--- src/rtl/alu_arbiter_if.sv ---
// Requester/response handshake and ALU hookup bundle for alu_arbiter.
// slave = arbiter side, master = requesters plus the external ALU.
interface alu_arbiter_if #(
  parameter int WIDTH = 32
);
  logic             req0_valid;
  logic             req1_valid;
  logic             req0_ready;
  logic             req1_ready;
  logic [WIDTH-1:0] req0_a;
  logic [WIDTH-1:0] req1_a;
  logic [WIDTH-1:0] req0_b;
  logic [WIDTH-1:0] req1_b;
  logic [2:0]       req0_op;
  logic [2:0]       req1_op;
  logic             resp0_valid;
  logic             resp1_valid;
  logic             resp0_ready;
  logic             resp1_ready;
  logic [WIDTH-1:0] resp_data;
  logic             resp_err;
  logic [WIDTH-1:0] alu_srcA;
  logic [WIDTH-1:0] alu_srcB;
  logic [2:0]       alu_ctrl;
  logic [WIDTH-1:0] alu_result;

  modport slave (
    input  req0_valid, req1_valid, req0_a, req1_a, req0_b, req1_b, req0_op, req1_op,
    output req0_ready, req1_ready,
    output resp0_valid, resp1_valid, resp_data, resp_err,
    input  resp0_ready, resp1_ready,
    output alu_srcA, alu_srcB, alu_ctrl,
    input  alu_result
  );

  modport master (
    output req0_valid, req1_valid, req0_a, req1_a, req0_b, req1_b, req0_op, req1_op,
    input  req0_ready, req1_ready,
    input  resp0_valid, resp1_valid, resp_data, resp_err,
    output resp0_ready, resp1_ready,
    input  alu_srcA, alu_srcB, alu_ctrl,
    output alu_result
  );
endinterface

--- src/rtl/alu_arbiter.sv ---
// Round-robin sharing of one external ALU between two requesters, one op in flight.
// Optional illegal-op trapping (ops 100/110/111) enabled by defining ALU_ARB_OPCHECK_EN.
module alu_arbiter #(
  parameter int WIDTH = 32
) (
  input  logic           clk,
  input  logic           rst_n,
  alu_arbiter_if.slave   bus
);

  typedef enum logic [1:0] {
    S_IDLE  = 2'd0,
    S_ISSUE = 2'd1,
    S_RESP  = 2'd2
  } state_t;

  state_t           r_state;
  state_t           w_next_state;
  logic             r_last_grant;
  logic             r_gnt;
  logic [WIDTH-1:0] r_a;
  logic [WIDTH-1:0] r_b;
  logic [2:0]       r_op;
  logic [WIDTH-1:0] r_result;
  logic             r_err;

  logic             w_any_valid;
  logic             w_grant;
  logic             w_accept;
  logic             w_consume;
  logic             w_illegal;

  // Tie goes to whoever was not served last; a lone request always wins.
  assign w_any_valid = bus.req0_valid | bus.req1_valid;
  assign w_grant     = (bus.req0_valid && bus.req1_valid) ? ~r_last_grant : bus.req1_valid;
  assign w_accept    = (r_state == S_IDLE) && w_any_valid;
  assign w_consume   = (r_state == S_RESP) && (r_gnt ? bus.resp1_ready : bus.resp0_ready);

`ifdef ALU_ARB_OPCHECK_EN
  assign w_illegal = (r_op == 3'b100) || (r_op == 3'b110) || (r_op == 3'b111);
`else
  assign w_illegal = 1'b0;
`endif

  always_ff @(posedge clk or negedge rst_n) begin
    if (!rst_n) begin
      r_state <= S_IDLE;
    end else begin
      // NOTE: sequential state uses non-blocking assignments so every register
      // samples pre-edge values regardless of process evaluation order.
      r_state <= w_next_state;
    end
  end

  always_comb begin
    // NOTE: default assigned first so no path through the case leaves the
    // signal unassigned, which would infer a latch.
    w_next_state = r_state;
    case (r_state)
      S_IDLE:  if (w_any_valid) w_next_state = S_ISSUE;
      S_ISSUE: w_next_state = S_RESP;
      S_RESP:  if (w_consume) w_next_state = S_IDLE;
      default: w_next_state = S_IDLE;
    endcase
  end

  always_ff @(posedge clk or negedge rst_n) begin
    if (!rst_n) begin
      // NOTE: these are a handful of flops, not a memory array, so all get an
      // explicit reset value; an aborted op leaves nothing behind.
      r_last_grant <= 1'b1;
      r_gnt        <= 1'b0;
      r_a          <= '0;
      r_b          <= '0;
      r_op         <= 3'b000;
      r_result     <= '0;
      r_err        <= 1'b0;
    end else begin
      if (w_accept) begin
        r_gnt        <= w_grant;
        r_last_grant <= w_grant;
        r_a          <= w_grant ? bus.req1_a  : bus.req0_a;
        r_b          <= w_grant ? bus.req1_b  : bus.req0_b;
        r_op         <= w_grant ? bus.req1_op : bus.req0_op;
      end
      if (r_state == S_ISSUE) begin
        r_result <= w_illegal ? '0 : bus.alu_result;
        r_err    <= w_illegal;
      end
    end
  end

  assign bus.req0_ready  = w_accept && !w_grant;
  assign bus.req1_ready  = w_accept &&  w_grant;
  assign bus.resp0_valid = (r_state == S_RESP) && !r_gnt;
  assign bus.resp1_valid = (r_state == S_RESP) &&  r_gnt;
  assign bus.resp_data   = r_result;
  assign bus.resp_err    = r_err;

  // Illegal ops run the ALU as a harmless add so nothing downstream sees them.
  assign bus.alu_srcA    = r_a;
  assign bus.alu_srcB    = r_b;
  assign bus.alu_ctrl    = w_illegal ? 3'b000 : r_op;

endmodule

--- src/flat_wrapper.sv ---
// flat-port wrapper written by rule: the top's interface ports become plain ports
module alu_arbiter_flat 
#(
  parameter int WIDTH = 32
)
  (clk, rst_n, bus_req0_valid, bus_req1_valid, bus_req0_a, bus_req1_a, bus_req0_b, bus_req1_b, bus_req0_op, bus_req1_op, bus_req0_ready, bus_req1_ready, bus_resp0_valid, bus_resp1_valid, bus_resp_data, bus_resp_err, bus_resp0_ready, bus_resp1_ready, bus_alu_srcA, bus_alu_srcB, bus_alu_ctrl, bus_alu_result);
  alu_arbiter_if #(.WIDTH(WIDTH)) bus_i ();
  input  logic clk;
  input  logic rst_n;
  input wire logic [$bits(bus_i.req0_valid)-1:0] bus_req0_valid;
  input wire logic [$bits(bus_i.req1_valid)-1:0] bus_req1_valid;
  input wire logic [$bits(bus_i.req0_a)-1:0] bus_req0_a;
  input wire logic [$bits(bus_i.req1_a)-1:0] bus_req1_a;
  input wire logic [$bits(bus_i.req0_b)-1:0] bus_req0_b;
  input wire logic [$bits(bus_i.req1_b)-1:0] bus_req1_b;
  input wire logic [$bits(bus_i.req0_op)-1:0] bus_req0_op;
  input wire logic [$bits(bus_i.req1_op)-1:0] bus_req1_op;
  output wire logic [$bits(bus_i.req0_ready)-1:0] bus_req0_ready;
  output wire logic [$bits(bus_i.req1_ready)-1:0] bus_req1_ready;
  output wire logic [$bits(bus_i.resp0_valid)-1:0] bus_resp0_valid;
  output wire logic [$bits(bus_i.resp1_valid)-1:0] bus_resp1_valid;
  output wire logic [$bits(bus_i.resp_data)-1:0] bus_resp_data;
  output wire logic [$bits(bus_i.resp_err)-1:0] bus_resp_err;
  input wire logic [$bits(bus_i.resp0_ready)-1:0] bus_resp0_ready;
  input wire logic [$bits(bus_i.resp1_ready)-1:0] bus_resp1_ready;
  output wire logic [$bits(bus_i.alu_srcA)-1:0] bus_alu_srcA;
  output wire logic [$bits(bus_i.alu_srcB)-1:0] bus_alu_srcB;
  output wire logic [$bits(bus_i.alu_ctrl)-1:0] bus_alu_ctrl;
  input wire logic [$bits(bus_i.alu_result)-1:0] bus_alu_result;
  assign bus_i.req0_valid = bus_req0_valid;
  assign bus_i.req1_valid = bus_req1_valid;
  assign bus_i.req0_a = bus_req0_a;
  assign bus_i.req1_a = bus_req1_a;
  assign bus_i.req0_b = bus_req0_b;
  assign bus_i.req1_b = bus_req1_b;
  assign bus_i.req0_op = bus_req0_op;
  assign bus_i.req1_op = bus_req1_op;
  assign bus_req0_ready = bus_i.req0_ready;
  assign bus_req1_ready = bus_i.req1_ready;
  assign bus_resp0_valid = bus_i.resp0_valid;
  assign bus_resp1_valid = bus_i.resp1_valid;
  assign bus_resp_data = bus_i.resp_data;
  assign bus_resp_err = bus_i.resp_err;
  assign bus_i.resp0_ready = bus_resp0_ready;
  assign bus_i.resp1_ready = bus_resp1_ready;
  assign bus_alu_srcA = bus_i.alu_srcA;
  assign bus_alu_srcB = bus_i.alu_srcB;
  assign bus_alu_ctrl = bus_i.alu_ctrl;
  assign bus_i.alu_result = bus_alu_result;
  alu_arbiter #(.WIDTH(WIDTH)) u_core (.clk(clk), .rst_n(rst_n), .bus(bus_i));
endmodule
--- config.mk ---
export PLATFORM = ihp-sg13g2
export DESIGN_NAME = alu_arbiter_flat
export DESIGN_NICKNAME = d
export VERILOG_FILES = /design/src/rtl/alu_arbiter_if.sv /design/src/rtl/alu_arbiter.sv /design/src/flat_wrapper.sv
export SDC_FILE = /design/constraint.sdc
export NUM_CORES = 1
export LEC_CHECK = 0
export ABC_CLOCK_PERIOD_IN_PS = 1100
export BUFFER_PORTS_ARGS = -buffer_cell sg13g2_buf_2
export CORE_UTILIZATION = 25
export DETAILED_ROUTE_END_ITERATION = 16
export SETUP_SLACK_MARGIN = 0.5
export SLEW_MARGIN = 20
export SYNTH_ARGS = -nofsm -noshare
export SYNTH_HDL_FRONTEND = slang
export SYNTH_SLANG_ARGS = --single-unit
--- constraint.sdc ---
create_clock -name clk -period 1.1 [get_ports clk]
set_input_delay 0.055 -clock clk [delete_from_list [all_inputs] [get_ports clk]]
set_output_delay 0.055 -clock clk [all_outputs]
set_load 0.03 [all_outputs]
--- ihp-sg13g2_excerpts/config.mk ---
# Excerpt of ihp-sg13g2/config.mk
# A value set with ?= is a default, which the design's own settings replace.
export DONT_USE_CELLS += \
sg13g2_lgcp_1 \
sg13g2_sighold \
sg13g2_slgcp_1 \
sg13g2_dfrbp_2
export MIN_ROUTING_LAYER    ?= Metal2
export MAX_ROUTING_LAYER    ?= Metal5
--- ihp-sg13g2_excerpts/tech.lef ---
# Excerpt of ihp-sg13g2/lef/sg13g2_tech.lef
LAYER Metal1
  TYPE ROUTING ;
  DIRECTION HORIZONTAL ;
  PITCH 0.42 ;
  WIDTH 0.16 ;
END Metal1
LAYER Metal2
  TYPE ROUTING ;
  DIRECTION VERTICAL ;
  PITCH 0.48 ;
  WIDTH 0.20 ;
END Metal2
LAYER Metal3
  TYPE ROUTING ;
  DIRECTION HORIZONTAL ;
  PITCH 0.42 ;
  WIDTH 0.20 ;
END Metal3
LAYER Metal4
  TYPE ROUTING ;
  DIRECTION VERTICAL ;
  PITCH 0.48 ;
  WIDTH 0.20 ;
END Metal4
LAYER Metal5
  TYPE ROUTING ;
  DIRECTION HORIZONTAL ;
  PITCH 0.42 ;
  WIDTH 0.20 ;
END Metal5
# Excerpt of ihp-sg13g2/lef/sg13g2_stdcell.lef
SITE CoreSite
  CLASS CORE ;
  SIZE 0.48 BY 3.78 ;
END CoreSite
--- ihp-sg13g2_excerpts/setRC.tcl ---
# Excerpt of ihp-sg13g2/setRC.tcl
# Resistance in kohm and capacitance in pF, per um of wire. Final timing uses extracted values instead.
set_layer_rc -layer Metal2 -resistance 2.53519E-03 -capacitance 1.69121E-04
set_layer_rc -layer Metal3 -resistance 1.54329E-03 -capacitance 1.82832E-04
set_layer_rc -layer Metal4 -resistance 6.31424E-04 -capacitance 1.66454E-04
set_layer_rc -layer Metal5 -resistance 6.84051E-04 -capacitance 8.57431E-05
set_wire_rc -signal -resistance 2.07259E-03 -capacitance 1.73072E-04
set_wire_rc -clock -resistance 2.48603E-03 -capacitance 1.44812E-04
--- ihp-sg13g2_excerpts/cells.lib ---
/* Excerpt of the cell library that the flow read, with its values unchanged. Cells: for some kinds
   of gate, the type with the most total area after synthesis of the first run. Some cells of the
   worst setup path after layout of the first run are included. Delay tables are given for some arcs
   of that path, cut to the rows and columns near its slews and loads. The other tables are samples,
   cut to their first index points. Everything else is left out. */
/* ihp-sg13g2/lib/sg13g2_stdcell_typ_1p20V_25C.lib */
library (sg13g2_stdcell_typ_1p20V_25C) {
  delay_model : table_lookup;
  capacitive_load_unit (1,pf);
  leakage_power_unit : "1pW";
  time_unit : "1ns";
  voltage_unit : "1V";
  input_threshold_pct_fall : 50;
  input_threshold_pct_rise : 50;
  nom_temperature : 25;
  nom_voltage : 1.2;
  output_threshold_pct_fall : 50;
  output_threshold_pct_rise : 50;
  slew_lower_threshold_pct_fall : 20;
  slew_lower_threshold_pct_rise : 20;
  slew_upper_threshold_pct_fall : 80;
  slew_upper_threshold_pct_rise : 80;
  operating_conditions (sg13g2_stdcell_typ_1p20V_25C) {
    process : 1;
    temperature : 25;
    voltage : 1.2;
  }
  lu_table_template (TIMING_DELAY_7x7ds1) {
    variable_1 : input_net_transition;
    variable_2 : total_output_net_capacitance;
  }
  power_lut_template (passive_POWER_7x1ds1) {
    variable_1 : input_transition_time;
  }
  cell (sg13g2_buf_16) {
    area : 45.36;
    pin (X) {
      direction : "output";
      function : "A";
      max_capacitance : 4.8;
      timing () {
        related_pin : "A";
        timing_sense : positive_unate;
        timing_type : combinational;
        cell_fall (TIMING_DELAY_7x7ds1) {
          index_1 ("0.0186, 0.0966");
          index_2 ("0.001, 0.3744");
          values ( \
            "0.0631229, 0.12956", \
            "0.100157, 0.167888" \
          );
        }
      }
    }
    pin (A) {
      direction : "input";
      capacitance : 0.0170499;
    }
  }
  cell (sg13g2_buf_8) {
    area : 23.5872;
    cell_leakage_power : 692.69;
    pin (X) {
      direction : "output";
      function : "A";
      max_capacitance : 2.4;
      timing () {
        related_pin : "A";
        timing_sense : positive_unate;
        timing_type : combinational;
        cell_fall (TIMING_DELAY_7x7ds1) {
          index_1 ("0.0186, 0.0966, 0.174");
          index_2 ("0.001, 0.1872");
          values ( \
            "0.0630408, 0.128584", \
            "0.100198, 0.166951", \
            "0.124937, 0.193854" \
          );
        }
      }
    }
    pin (A) {
      direction : "input";
      capacitance : 0.00856578;
    }
  }
  cell (sg13g2_dfrbpq_1) {
    area : 48.9888;
    cell_leakage_power : 510.516;
    pin (Q) {
      direction : "output";
      function : "IQ";
      max_capacitance : 0.3;
    }
    pin (CLK) {
      direction : "input";
      capacitance : 0.00276968;
      internal_power () {
        rise_power (passive_POWER_7x1ds1) {
          index_1 ("0.0186, 0.0966, 0.174");
          values ( \
            "0.0110468, 0.0106605, 0.0106869" \
          );
        }
      }
    }
    pin (D) {
      direction : "input";
      capacitance : 0.00141962;
    }
    pin (RESET_B) {
      direction : "input";
      capacitance : 0.00508666;
    }
    ff (IQ,IQN) {
      clear : "RESET_B'";
      clocked_on : "CLK";
      next_state : "D";
    }
  }
  cell (sg13g2_dfrbpq_2) {
    area : 50.8032;
    pin (Q) {
      direction : "output";
      function : "IQ";
      max_capacitance : 0.6;
      timing () {
        related_pin : "CLK";
        timing_sense : non_unate;
        timing_type : rising_edge;
        cell_fall (TIMING_DELAY_7x7ds1) {
          index_1 ("0.0186, 0.0966, 0.174");
          index_2 ("0.001, 0.0468, 0.078");
          values ( \
            "0.166796, 0.229169, 0.264228", \
            "0.204373, 0.266674, 0.301771", \
            "0.229688, 0.291984, 0.327085" \
          );
        }
      }
    }
    pin (CLK) {
      direction : "input";
      capacitance : 0.00277906;
    }
    pin (D) {
      direction : "input";
      capacitance : 0.00142328;
    }
    pin (RESET_B) {
      direction : "input";
      capacitance : 0.00513072;
    }
    ff (IQ,IQN) {
      clear : "RESET_B'";
      clocked_on : "CLK";
      next_state : "D";
    }
  }
  cell (sg13g2_nand3_1) {
    area : 9.072;
    pin (Y) {
      direction : "output";
      function : "!(A*B*C)";
      max_capacitance : 0.3;
      timing () {
        related_pin : "B";
        timing_sense : negative_unate;
        timing_type : combinational;
        cell_fall (TIMING_DELAY_7x7ds1) {
          index_1 ("0.0966, 0.174");
          index_2 ("0.001, 0.0234");
          values ( \
            "0.0793009, 0.223065", \
            "0.0964369, 0.254611" \
          );
        }
      }
    }
    pin (A) {
      direction : "input";
      capacitance : 0.00287977;
    }
    pin (B) {
      direction : "input";
      capacitance : 0.00300949;
    }
    pin (C) {
      direction : "input";
      capacitance : 0.00297917;
    }
  }
  cell (sg13g2_nand4_1) {
    area : 10.8864;
    cell_leakage_power : 91.5718;
    pin (Y) {
      direction : "output";
      function : "!(A*B*C*D)";
      max_capacitance : 0.3;
    }
    pin (A) {
      direction : "input";
      capacitance : 0.00287103;
    }
    pin (B) {
      direction : "input";
      capacitance : 0.00301034;
    }
    pin (C) {
      direction : "input";
      capacitance : 0.00302907;
    }
    pin (D) {
      direction : "input";
      capacitance : 0.00299934;
    }
  }
  cell (sg13g2_o21ai_1) {
    area : 9.072;
    cell_leakage_power : 126.64;
    pin (Y) {
      direction : "output";
      function : "!((A1+A2)*B1)";
      max_capacitance : 0.3;
      timing () {
        related_pin : "A1";
        timing_sense : negative_unate;
        timing_type : combinational;
        cell_rise (TIMING_DELAY_7x7ds1) {
          index_1 ("0.0186, 0.0966");
          index_2 ("0.001, 0.0234");
          values ( \
            "0.0668415, 0.223627", \
            "0.0953483, 0.256032" \
          );
        }
      }
    }
    pin (A1) {
      direction : "input";
      capacitance : 0.00337155;
    }
    pin (A2) {
      direction : "input";
      capacitance : 0.0033406;
    }
    pin (B1) {
      direction : "input";
      capacitance : 0.00320963;
    }
  }
  cell (sg13g2_or2_2) {
    area : 10.8864;
    pin (X) {
      direction : "output";
      function : "(A+B)";
      max_capacitance : 0.6;
      timing () {
        related_pin : "A";
        timing_sense : positive_unate;
        timing_type : combinational;
        cell_fall (TIMING_DELAY_7x7ds1) {
          index_1 ("0.0186, 0.0966");
          index_2 ("0.001, 0.0468");
          values ( \
            "0.120569, 0.199018", \
            "0.151225, 0.230196" \
          );
        }
      }
    }
    pin (A) {
      direction : "input";
      capacitance : 0.00245609;
    }
    pin (B) {
      direction : "input";
      capacitance : 0.00228363;
    }
  }
}
## Yosys cells after proc, flatten, opt, wreduce, memory -nomap -nowiden

Cells that the tools add are included.

| storage, ports and cells | value |
|---|---|
| flip-flop bits (word level) | 103 |
| output and inout port bits | 104 |
| logic and storage cells | 32 |
| input bits | 172 |

| cells by class | value |
|---|---|
| multiplexer cells | 8 |
| bitwise operators | 2 |
| equality and inequality tests | 4 |
| reduce and logical (&&, ||, !) cells | 11 |

Operators by type and width:

| kind | number |
|---|---|
| two-way mux 32 bit | 2 |
| logical AND 1 bit | 7 |
| one-hot mux 2 bit (3 select lines) | 1 |
| two-way mux 2 bit | 2 |
| != test 2 x 1 -> 1 bit, second input constant | 2 |
| two-way mux 3 bit | 1 |
| equality test 2 x 1 -> 1 bit, second input constant | 1 |
| equality test 2 bit, second input constant | 1 |
| logical NOT 1 bit | 2 |
| logical NOT 2 bit | 1 |
| two-way mux 1 bit | 2 |
| AND reduction 2 bit | 1 |
| inverter 1 bit | 1 |
| OR 1 bit | 1 |

## Logic depth before layout (Yosys ltp)

Gate-level depths: netlist of the first run.

| depth | value |
|---|---|
| depth after elaboration | 4 |
| depth in mapped cells | 7 |
| depth with buffers taken out | 3 |

## Worst setup path before layout of the first run

Ideal clock, no wire load.

| path | value |
|---|---|
| path type | reg2reg |
| start point | register u_core.r_last_grant |
| end point | register u_core.r_gnt |
| setup slack | 0.252 ns |
| data required time | 0.983 ns |
| data arrival time | 0.731 ns |
| stages on the path, launching flop included | 6 |
| clock period less this slack | 0.848 ns |
| library setup time | 0.117 ns |
| cell sequence | dfrbpq_1 -> nand2b_2 -> buf_8 -> buf_8 -> and3_1 -> nand2b_1 |

| between the ends | value |
|---|---|
| longest elaborated chain between the ends | 2 |

Ends and longest elaborated chain:

| what | line | source |
|---|---|---|
| start, declared | alu_arbiter.sv:19 | `logic r_last_grant;` |
| start signal, assigned | alu_arbiter.sv:81 | `r_last_grant <= w_grant;` |
| inverter 1 bit | alu_arbiter.sv:35 | `assign w_grant = (bus.req0_valid && bus.req1_valid) ? ~r_last_grant : bus.req1_valid;` |
| two-way mux 1 bit | alu_arbiter.sv:35 |  |
| end signal, assigned | alu_arbiter.sv:80 | `r_gnt <= w_grant;` |
| end, declared | alu_arbiter.sv:20 | `logic r_gnt;` |

Every way passes these cells.
A chain may end at the register's enable or synchronous reset.

## Worst setup path after layout of the first run

| path | value |
|---|---|
| start point | register u_core.r_state[0] |
| end point | register u_core.r_b[5], in the netlist u_core.bus.alu_srcB[5] |

| between the ends | value |
|---|---|
| longest elaborated chain between the ends | 2 |

Ends and longest elaborated chain:

| what | line | source |
|---|---|---|
| start, declared | alu_arbiter.sv:17 | `state_t r_state;` |
| start signal, assigned | alu_arbiter.sv:51 | `r_state <= w_next_state;` |
| logical NOT 2 bit | alu_arbiter.sv:36 | `assign w_accept = (r_state == S_IDLE) && w_any_valid;` |
| logical AND 1 bit | alu_arbiter.sv:36 |  |
| end signal, assigned | alu_arbiter.sv:83 | `r_b <= w_grant ? bus.req1_b : bus.req0_b;` |
| end, declared | alu_arbiter.sv:22 | `logic [WIDTH-1:0] r_b;` |

Every way passes these cells.

## Cells and area after synthesis of the first run, for the excerpt's cell types

Instances and area:

| cell | number | area of all instances (sq um) |
|---|---|---|
| dfrbpq_1 | 103 | 5045.8 |
| nand4_1 | 134 | 1458.8 |
| buf_8 | 33 | 778.4 |
| o21ai_1 | 70 | 635.0 |
| nand3_1 | 67 | 607.8 |
| buf_16 | 1 | 45.4 |
| other types (14) | 84 | 1099.5 |
| total | 492 | 9670.8 |

## Worst setup path after layout of the first run, arc by arc

Loads are pin plus wire capacitance. Wire resistance can move a delay away from a plain table lookup.

| launch | value |
|---|---|
| path type | reg2reg |
| clock arrival at the launching flip-flop | 0.2952 ns |

Arc by arc:

| cell | arc | edges | wire delay to the input (ns) | input transition (ns) | fanout | output load (pF) | cell delay (ns) |
|---|---|---|---|---|---|---|---|
| dfrbpq_2 | CLK->Q | rise->fall | 0.0000 | 0.0302 | 2 | 0.0168 | 0.1939 |
| buf_8 | A->X | fall->fall | 0.0001 | 0.0386 | 2 | 0.0144 | 0.0772 |
| or2_2 | A->X | fall->fall | 0.0002 | 0.0216 | 3 | 0.0356 | 0.1808 |
| buf_8 | A->X | fall->fall | 0.0003 | 0.0829 | 1 | 0.0187 | 0.1000 |
| buf_16 | A->X | fall->fall | 0.0002 | 0.0245 | 6 | 0.0598 | 0.0758 |
| buf_16 | A->X | fall->fall | 0.0024 | 0.0268 | 8 | 0.0438 | 0.0744 |
| o21ai_1 | A1->Y | fall->rise | 0.0010 | 0.0240 | 1 | 0.0059 | 0.1029 |
| nand3_1 | B->Y | rise->fall | 0.0001 | 0.0985 | 1 | 0.0085 | 0.1280 |

| end of the path | value |
|---|---|
| data arrival time | 1.2325 ns |
| data required time | 1.2575 ns |
| setup slack | 0.0249 ns |

==> reports/metrics.csv, run 1 <==
metric;value;unit
synthXorXnorAreaFrac;0;
fmax;930;MHz
grt_pass1_vias;6735;
wl_per_cell;35.7;um
yosysWarnings;1;
multi_input_area;3460;um^2
switchingPower;7990;uW
root_buffer;buf_8;
outcome;finished with violations;
synthTopCellsByCount;nand4_1 (134), dfrbpq_1 (103), o21ai_1 (70);
internal_power;19500;uW
failed_checks;max-fanout violations;
syn_avg_cell_area;19.7;um^2
pwr-share-clk;0.123;
grtUsagemetal4;0.0141;
clk_pin_slew_worst_paths;30;ps
ys.flop_type;dfrbpq_1;
cap_violations;0;
fin_skew;3.38;ps
path_class;reg -> reg;
power_density;1380;nW/um^2
crit_chain;buf_8 -> or2_2 -> buf_8 -> buf_16 -> buf_16 -> o21ai_1 -> nand3_1;
grt_max_degree;17;
register_area;5230;um^2
clkLatencyLatePin;300;ps
fin_nets;1289;
use_metal2;0.247;
diodes;0;
critPathTopFamily;buffers and inverters;
tightestPinTransition;230;ps
port_buffers;274;
tapCellCount;0;
slew_headroom;0.908;
cpPeakStageDelay;190;ps
finish.utilization;0.527;
grt_pass1_wl;54500;um
path_buf_inv;4;
overflow;0;
hold_violations;0;
ys_seq_area_frac;0.522;
p_comb_frac;0.550;
crit_path_top_delay_cell;dfrbpq_2;
track_usage;0.0915;
clock_path_buffers;2;
rsz0062_at_grt;true;
dr.pass1.iters;4;
dieArea;53700;um^2
setup_tns;0;ps
synth_area_leaders;dfrbpq_1 (52%), nand4_1 (15%), buf_8 (8.0%);
finalCritPeriodShare;0.977;
synth-compound-area-share;0.0657;
dp_hpwl;23800;um
start_kind;flop;
critPathRequiredTime;1260;ps
syn-instance-count;492;
cts-buffers-inserted;17;
use_metal3;0.121;
ys_ff_latch;103;
drtIter0Drc;576;
die_w;232;um
power;27500;uW
initial_core_util;0.256;
synthesis.area;9670;um^2
viasPerCell;6.23;
area_growth;106;%
setup_violations;0;
nFillCells;1859;
sw_frac_of_total;0.290;
hold_class;in -> async;
cts_num_sinks;103;
die_h;232;um
endpoint_kind;flop;
fp.coreArea;37800;um^2
drive_gt1_frac;0.435;
synth_comb_area_leader;simple AND/OR/NAND/NOR gates;
cp_max_fo;8;
p_leak;1.42;uW
vdd_drop_max;13.9;mV
fin_hold_ws;84.7;ps
antenna_found_initial;0;
drv_slew;0;
ys_types;20;
yosys.area.top_type;dfrbpq_1;
synthMuxAreaShare;0.0619;
num_rows;51;
gp_congestion;0.565;
yosysTopAreaCellShare;0.522;
final_antenna_net_count;0;
cts_tree;built;
r2r_cells;7;
drv_fanout;1;
dp_worst_setup_slack;128;ps
remaining_drc_errors;0;
synth_nets;664;
setup_slack;24.9;ps
htreeDepth;4;
crit_arrival;1230;ps
io_pins;276;
crit_cells;7;
seqPwrFrac;0.326;
wl;40200;um
vias;7002;
synth-simple-area-share;0.228;
synth_most_common_cell;nand4_1;
period_needed;1080;ps
grt_busiest_layer;Metal2;
routing by layer:
metal | vias to the layer above | wire (um)
Metal5 | - | 0
Metal4 | 0 | 3670
Metal3 | 408 | 14800
Metal2 | 3360 | 21700
Metal1 | 3234 | -
state kept, by name, indices dropped and copies added, names as in the netlist:
name and flops:
u_core.bus.alu_srcA 32, u_core.bus.alu_srcB 32, u_core.bus.resp_data 32, u_core.r_gnt 1
u_core.r_last_grant 1, u_core.r_op 3, u_core.r_state 2
cell type report:
| type | instances | share of cell area |
|---|---|---|
| Clock buffer | 17 | 0.0376 |
| Inverter | 2 | 0.000546 |
| Sequential cell | 103 | 0.262 |
| Tie cell | 1 | 0.000364 |
| Timing Repair Buffer | 674 | 0.523 |
| Multi-Input combinational cell | 318 | 0.174 |
| Clock inverter | 9 | 0.00246 |
power groups by stage:
stage | registers (uW) | logic [uW] | clock network (uW)
floorplan | 9770 | 3850 | 0
CTS | 8820 | 11900 | 3430
detailed placement | 8310 | 7490 | 0
global placement | 8300 | 7430 | 0
global route | 9110 | 15800 | 3600
finish | 8980 | 15100 | 3390
placed cells by master, fill, tap and decap left out:
master,instances
nand4_1,134
or2_2,1
inv_1,11
buf_1,144
nand2b_2,2
dfrbpq_2,99
buf_2,185
tielo,1
nor2_1,1
and3_2,2
buf_4,9
nor2_2,4
buf_8,129
nand2_2,1
dlygate4sd3_1,168
mux2_1,33
o21ai_1,70
nor2b_2,1
nand2b_1,2
buf_16,56
dfrbpq_1,4
nand3_1,67
repair_timing:
action	CTS	global route
endpoints found under the hold margin	100	0
gates resized for setup	344	114
pin swaps	55	93
setup buffers	54	44
hold buffers	168	0
cloned	0	0
setup endpoints to repair	206	206
worst reg2reg max path: stages, from the launching register on:
cell and delay (ps):
dfrbpq_2 190, buf_8 80, or2_2 180, buf_8 100, buf_16 80, buf_16 80, o21ai_1 100, nand3_1 130
metrics by stage:
stage               area, um^2  instances
floorplan                 9820        492
global placement         12300        832
detailed placement       12300        832
CTS                      18400       1080
global route             19900       1124
finish                   19900       1124
path summary, 6_finish.rpt:
kind                                                 end  slack (ps)                 from
worst max-delay path              u_core.bus.alu_srcB[5]          20    u_core.r_state[0]
worst min-delay path             u_core.bus.alu_srcB[27]          80                rst_n
min in group clk                       u_core.r_state[0]         140       bus_req1_valid
worst max register to register    u_core.bus.alu_srcB[5]          20    u_core.r_state[0]
worst min register to register       u_core.r_last_grant         320  u_core.r_last_grant
max in group asynchronous       u_core.bus.resp_data[12]         580                rst_n
cells by family (layout without fill, tap and decap cells):
| family | Yosys count | count (layout) |
|---|---|---|
| and+or+nand+nor | 215 | 215 |
| AOI/OAI and AO/OA | 70 | 70 |
| buffers and inverters | 70 | 702 |
| DFF | 103 | 103 |
| other | 1 | 1 |
| muxes | 33 | 33 |
Power figures use the tool's default switching activity.
==> inputs of run 2 (changes only) <==
--- a/config.mk
+++ b/config.mk
@@ -9,6 +9,7 @@
 export BUFFER_PORTS_ARGS = -buffer_cell sg13g2_buf_2
 export CORE_UTILIZATION = 25
 export DETAILED_ROUTE_END_ITERATION = 16
+export MAX_ROUTING_LAYER = Metal4
 export SETUP_SLACK_MARGIN = 0.5
 export SLEW_MARGIN = 20
 export SYNTH_ARGS = -nofsm -noshare
==> run 2 against run 1 <==
The run still ends with max-fanout violations unresolved. Routed wire length decreased by 2.1%. Utilization decreased by 1.8 points. Worst hold slack got worse by 12 ps. Count of clock-buffer cells in the layout did not move. Sequential share of layout area rose by 0.94 points. Critical path depth unchanged. Combinational power down 9.9%. Sequential power hardly changed. Clock power about the same. Fmax shrank 0.45%. Power decreased by 5.5%. Critical path type unchanged. Critical endpoint unchanged. Largest cell class unchanged. Largest power group unchanged.
==> reports/metrics.csv, run 2 (synthesis gave the netlist of run 1 again) <==
metric;value;unit
outcome;finished with violations;
failed_checks;max-fanout violations;
power_density;1350;nW/um^2
fp.coreArea;37800;um^2
antenna_found_initial;0;
cap_violations;0;
finalCritPeriodShare;0.982;
cts_tree;built;
port_buffers;274;
hold_violations;0;
fin_hold_ws;73.1;ps
nFillCells;1912;
endpoint_kind;flop;
root_buffer;buf_8;
vias;6901;
dp_hpwl;23800;um
die_h;232;um
drv_slew;0;
start_kind;flop;
wl_per_cell;35.2;um
grt_max_degree;17;
htreeDepth;4;
clk_pin_slew_worst_paths;30;ps
num_rows;51;
clkLatencyLatePin;300;ps
cts-buffers-inserted;17;
initial_core_util;0.256;
dieArea;53700;um^2
critPathRequiredTime;1250;ps
viasPerCell;6.17;
tightestPinTransition;241;ps
rsz0062_at_grt;true;
io_pins;276;
fmax;926;MHz
cts_num_sinks;103;
grt_pass1_wl;54800;um
track_usage;0.127;
multi_input_area;3460;um^2
path_class;reg -> reg;
hold_class;in -> async;
vdd_drop_max;18.4;mV
p_leak;1.44;uW
drtIter0Drc;564;
crit_arrival;1230;ps
final_antenna_net_count;0;
gp_congestion;0.708;
register_area;5230;um^2
overflow;0;
grt_pass1_vias;6767;
drv_fanout;1;
final-instance-count-excl-fill;1119;
die_w;232;um
final_cell_mix;buf_2 (189), dlygate4sd3_1 (168), buf_1 (147);
slew_headroom;0.904;
tapCellCount;0;
final_common_cell;buf_2;
cp_max_fo;8;
period_needed;1080;ps
fin_nets;1284;
placed_cells;832;
wl;39300;um
area_growth;98.9;%
remaining_drc_errors;0;
setup_tns;0;ps
drive_gt1_frac;0.430;
setup_violations;0;
diodes;0;
clock_path_buffers;2;
fin_skew;4.34;ps
dr.pass1.iters;5;
## run 2: what timing repair did
item | CTS | global route
hold endpoints to repair | 100 | 0
setup buffers | 54 | 39
pin swaps | 55 | 68
hold buffers | 168 | 0
cloned | 0 | 0
resized for setup | 344 | 71
setup endpoints to repair | 206 | 206
## run 2: layout make-up
| class | instances | area share |
|---|---|---|
| inverter | 2 | 0.000566 |
| multi-input combinational | 318 | 0.180 |
| clock inverter | 9 | 0.00255 |
| sequential | 103 | 0.272 |
| tie | 1 | 0.000377 |
| clock buffer | 17 | 0.0389 |
| timing repair buffer | 669 | 0.506 |
## run 2: report_power, final
group | internal, uW | switching, uW
Combinational | 8130 | 5520
Sequential | 7960 | 1010
Clock | 2200 | 1180
Total | 18300 | 7710
## run 2: path summary, 6_finish.rpt
check                                                end  cells after the start  slack (ps)               startpoint
worst max-delay path              u_core.bus.alu_srcB[5]                      7          20        u_core.r_state[0]
worst min-delay path             u_core.bus.alu_srcB[27]                      1          70                    rst_n
worst min register to register   u_core.bus.alu_srcA[20]                      2         330  u_core.bus.alu_srcA[20]
worst max register to register    u_core.bus.alu_srcB[5]                      7          20        u_core.r_state[0]
max in group asynchronous       u_core.bus.resp_data[12]                      3         580                    rst_n
min in group clk                       u_core.r_state[0]                      4         150           bus_req1_valid
## run 2: per-layer routing
metal | GRT usage | part of all wire | wire length (um)
Metal3 | 0.121 | 0.37 | 14700
Metal4 | 0.0143 | 0.085 | 3360
Metal2 | 0.247 | 0.54 | 21300
Metal5 | - | 0 | 0
## run 2: per-stage QoR
step,setup WS (ps),total power (uW),instance area [um^2],utilization
2_1_floorplan,304,13600,9820,-
3_3_place_gp,139,15700,12300,0.324
3_5_place_dp,128,15800,12300,0.324
4_1_cts,33.9,24200,18400,0.485
5_1_grt,-34.9,27000,19200,0.508
6_report,20.1,26000,19200,0.508
## run 2: critical path, cell delays in order, from the launching register on
cell and delay (ps):
dfrbpq_2 190, buf_1 80, or2_2 180, buf_8 90, buf_8 80, buf_8 80, o21ai_1 110, nand3_1 120
==> inputs of run 3 (changes only) <==
--- a/config.mk
+++ b/config.mk
@@ -10,7 +10,7 @@
 export CORE_UTILIZATION = 25
 export DETAILED_ROUTE_END_ITERATION = 16
 export MAX_ROUTING_LAYER = Metal4
-export SETUP_SLACK_MARGIN = 0.5
+export SETUP_SLACK_MARGIN = 0.05
 export SLEW_MARGIN = 20
 export SYNTH_ARGS = -nofsm -noshare
 export SYNTH_HDL_FRONTEND = slang
==> run 3 against run 2 <==
The flow finishes with violations (negative hold slack, max-fanout violations). Critical path type unchanged. Critical endpoint is now u_core.bus.alu_srcB[25]. Utilization decreased by 8.4 points. Die area unchanged. Critical path depth unchanged. Routed wire length decreased by 12%. Cell count decreased by 7.5%. First-iteration DRC count decreased by 13%. Fmax increased by 4.1%. Power decreased by 22%.
==> reports/metrics.csv, run 3 (synthesis gave the netlist of run 1 again) <==
metric;value;unit
final_area;16100;um^2
power_density;1260;nW/um^2
htreeDepth;4;
fp.coreArea;37800;um^2
slew_headroom;0.906;
p_leak;1.53;uW
vdd_drop_max;12.1;mV
io_pins;276;
sw_frac_of_total;0.326;
power;20200;uW
finish.utilization;0.425;
nFillCells;2180;
endpoint_kind;flop;
antenna_found_initial;0;
dr.pass1.iters;5;
tapCellCount;0;
internal_power;13600;uW
die_w;232;um
register_area;5050;um^2
hold_class;in -> reg;
fin_nets;1200;
overflow;0;
cts_tree;built;
cap_violations;0;
root_buffer;buf_8;
drv_fanout;1;
wl;34400;um
grt_max_degree;17;
drv_slew;0;
fmax;964;MHz
setup_violations;0;
critPathRequiredTime;1270;ps
viasPerCell;6.10;
dieArea;53700;um^2
dp_hpwl;23500;um
wl_per_cell;33.3;um
path_class;reg -> reg;
start_kind;flop;
drive_gt1_frac;0.354;
final_common_cell;buf_2;
remaining_drc_errors;0;
die_h;232;um
cts_num_sinks;103;
fin_skew;12.9;ps
cts-buffers-inserted;17;
period_needed;1040;ps
final_cell_mix;buf_2 (309), dlygate4sd3_1 (165), nand4_1 (134);
gp_congestion;0.738;
placed_area;12400;um^2
rsz0062_at_grt;true;
vias;6314;
initial_core_util;0.256;
pwr-share-clk;0.165;
clkLatencyLatePin;300;ps
failed_checks;negative hold slack, max-fanout violations;
p_comb_frac;0.423;
hold_violations;1;
seqPwrFrac;0.411;
outcome;finished with violations;
area_growth;66.3;%
num_rows;51;
diodes;0;
grt_pass1_wl;50500;um
finalCritPeriodShare;0.943;
multi_input_area;3450;um^2
switchingPower;6580;uW
grt_pass1_vias;6378;
fin_hold_ws;-12.8;ps
clk_pin_slew_worst_paths;30;ps
cp_max_fo;8;
placed_cells;834;
final_antenna_net_count;0;
clock_path_buffers;2;
crit_arrival;1210;ps
drtIter0Drc;489;
final-instance-count-excl-fill;1035;
track_usage;0.116;
tightestPinTransition;236;ps
port_buffers;274;
run 3: changes by cell type in the layout (fill, tap and decap cells not counted), moves of 2 or more:
cell and delta:
buf_2 +120, nor2_2 -3, dfrbpq_1 +97, dfrbpq_2 -97
and3_1 +2, buf_16 -17, dlygate4sd3_1 -3, and3_2 -2
buf_4 +3, buf_1 -69, nor2_1 +3, buf_8 -118
run 3: worst paths after layout:
| kind | start | endpoint | slack, ps | cells past startpoint |
|---|---|---|---|---|
| max in group asynchronous | rst_n | u_core.bus.alu_srcB[22] | 620 | 3 |
| worst min register to register | u_core.bus.resp_data[19] | u_core.bus.resp_data[19] | 320 | 1 |
| min in group asynchronous | rst_n | u_core.bus.resp_data[15] | 40 | 1 |
| worst min-delay path | bus_req0_a[0] | u_core.bus.alu_srcA[0] | -10 | 3 |
| worst max-delay path | u_core.r_state[0] | u_core.bus.alu_srcB[25] | 60 | 7 |
| worst max register to register | u_core.r_state[0] | u_core.bus.alu_srcB[25] | 60 | 7 |
run 3: metal layers:
layer	wire length [um]	up-vias	global-route usage
Metal4	2310	0	0.00956
Metal2	17400	2930	0.212
Metal3	14700	325	0.124
Metal5	0	-	-
Metal1	-	3059	-
run 3: area by class of cell:
cell class / count / share of cell area
clock buffers: 17 / 0.0466
clock inverters: 9 / 0.00305
inverters: 2 / 0.000677
multi-input cells: 318 / 0.214
flip-flops and latches: 103 / 0.314
tie cells: 1 / 0.000451
repair buffers: 585 / 0.421
run 3: timing repair:
item / CTS / global route
endpoints found under the hold margin: 99 / 0
hold buffers: 165 / 0
pin swaps: 2 / 15
setup buffers: 9 / 2
resized for setup: 14 / 20
setup endpoints to repair: 23 / 51
run 3: through the flow:
step / TNS (ps) / setup slack [ps]
5_1_grt: -27.3 / -9.22
3_3_place_gp: 0 / 79.4
2_1_floorplan: 0 / 252
6_report: 0 / 62.9
3_5_place_dp: 0 / 16.4
4_1_cts: -11.0 / -11.0
run 3: critical path, stage by stage, from the launching register on:
cell and delay, ps:
dfrbpq_2 190, nor2_2 80, buf_8 100, buf_1 110, buf_2 120, buf_2 120, nand4_1 130, nand3_1 70
run 3: power groups by stage:
stage	Combinational, uW	Clock (uW)	Sequential (uW)
2_1_floorplan	3650	0	9770
3_3_place_gp	7620	0	8270
3_5_place_dp	7700	0	8290
4_1_cts	8340	3430	8260
5_1_grt	9150	3570	8430
6_report	8550	3340	8310
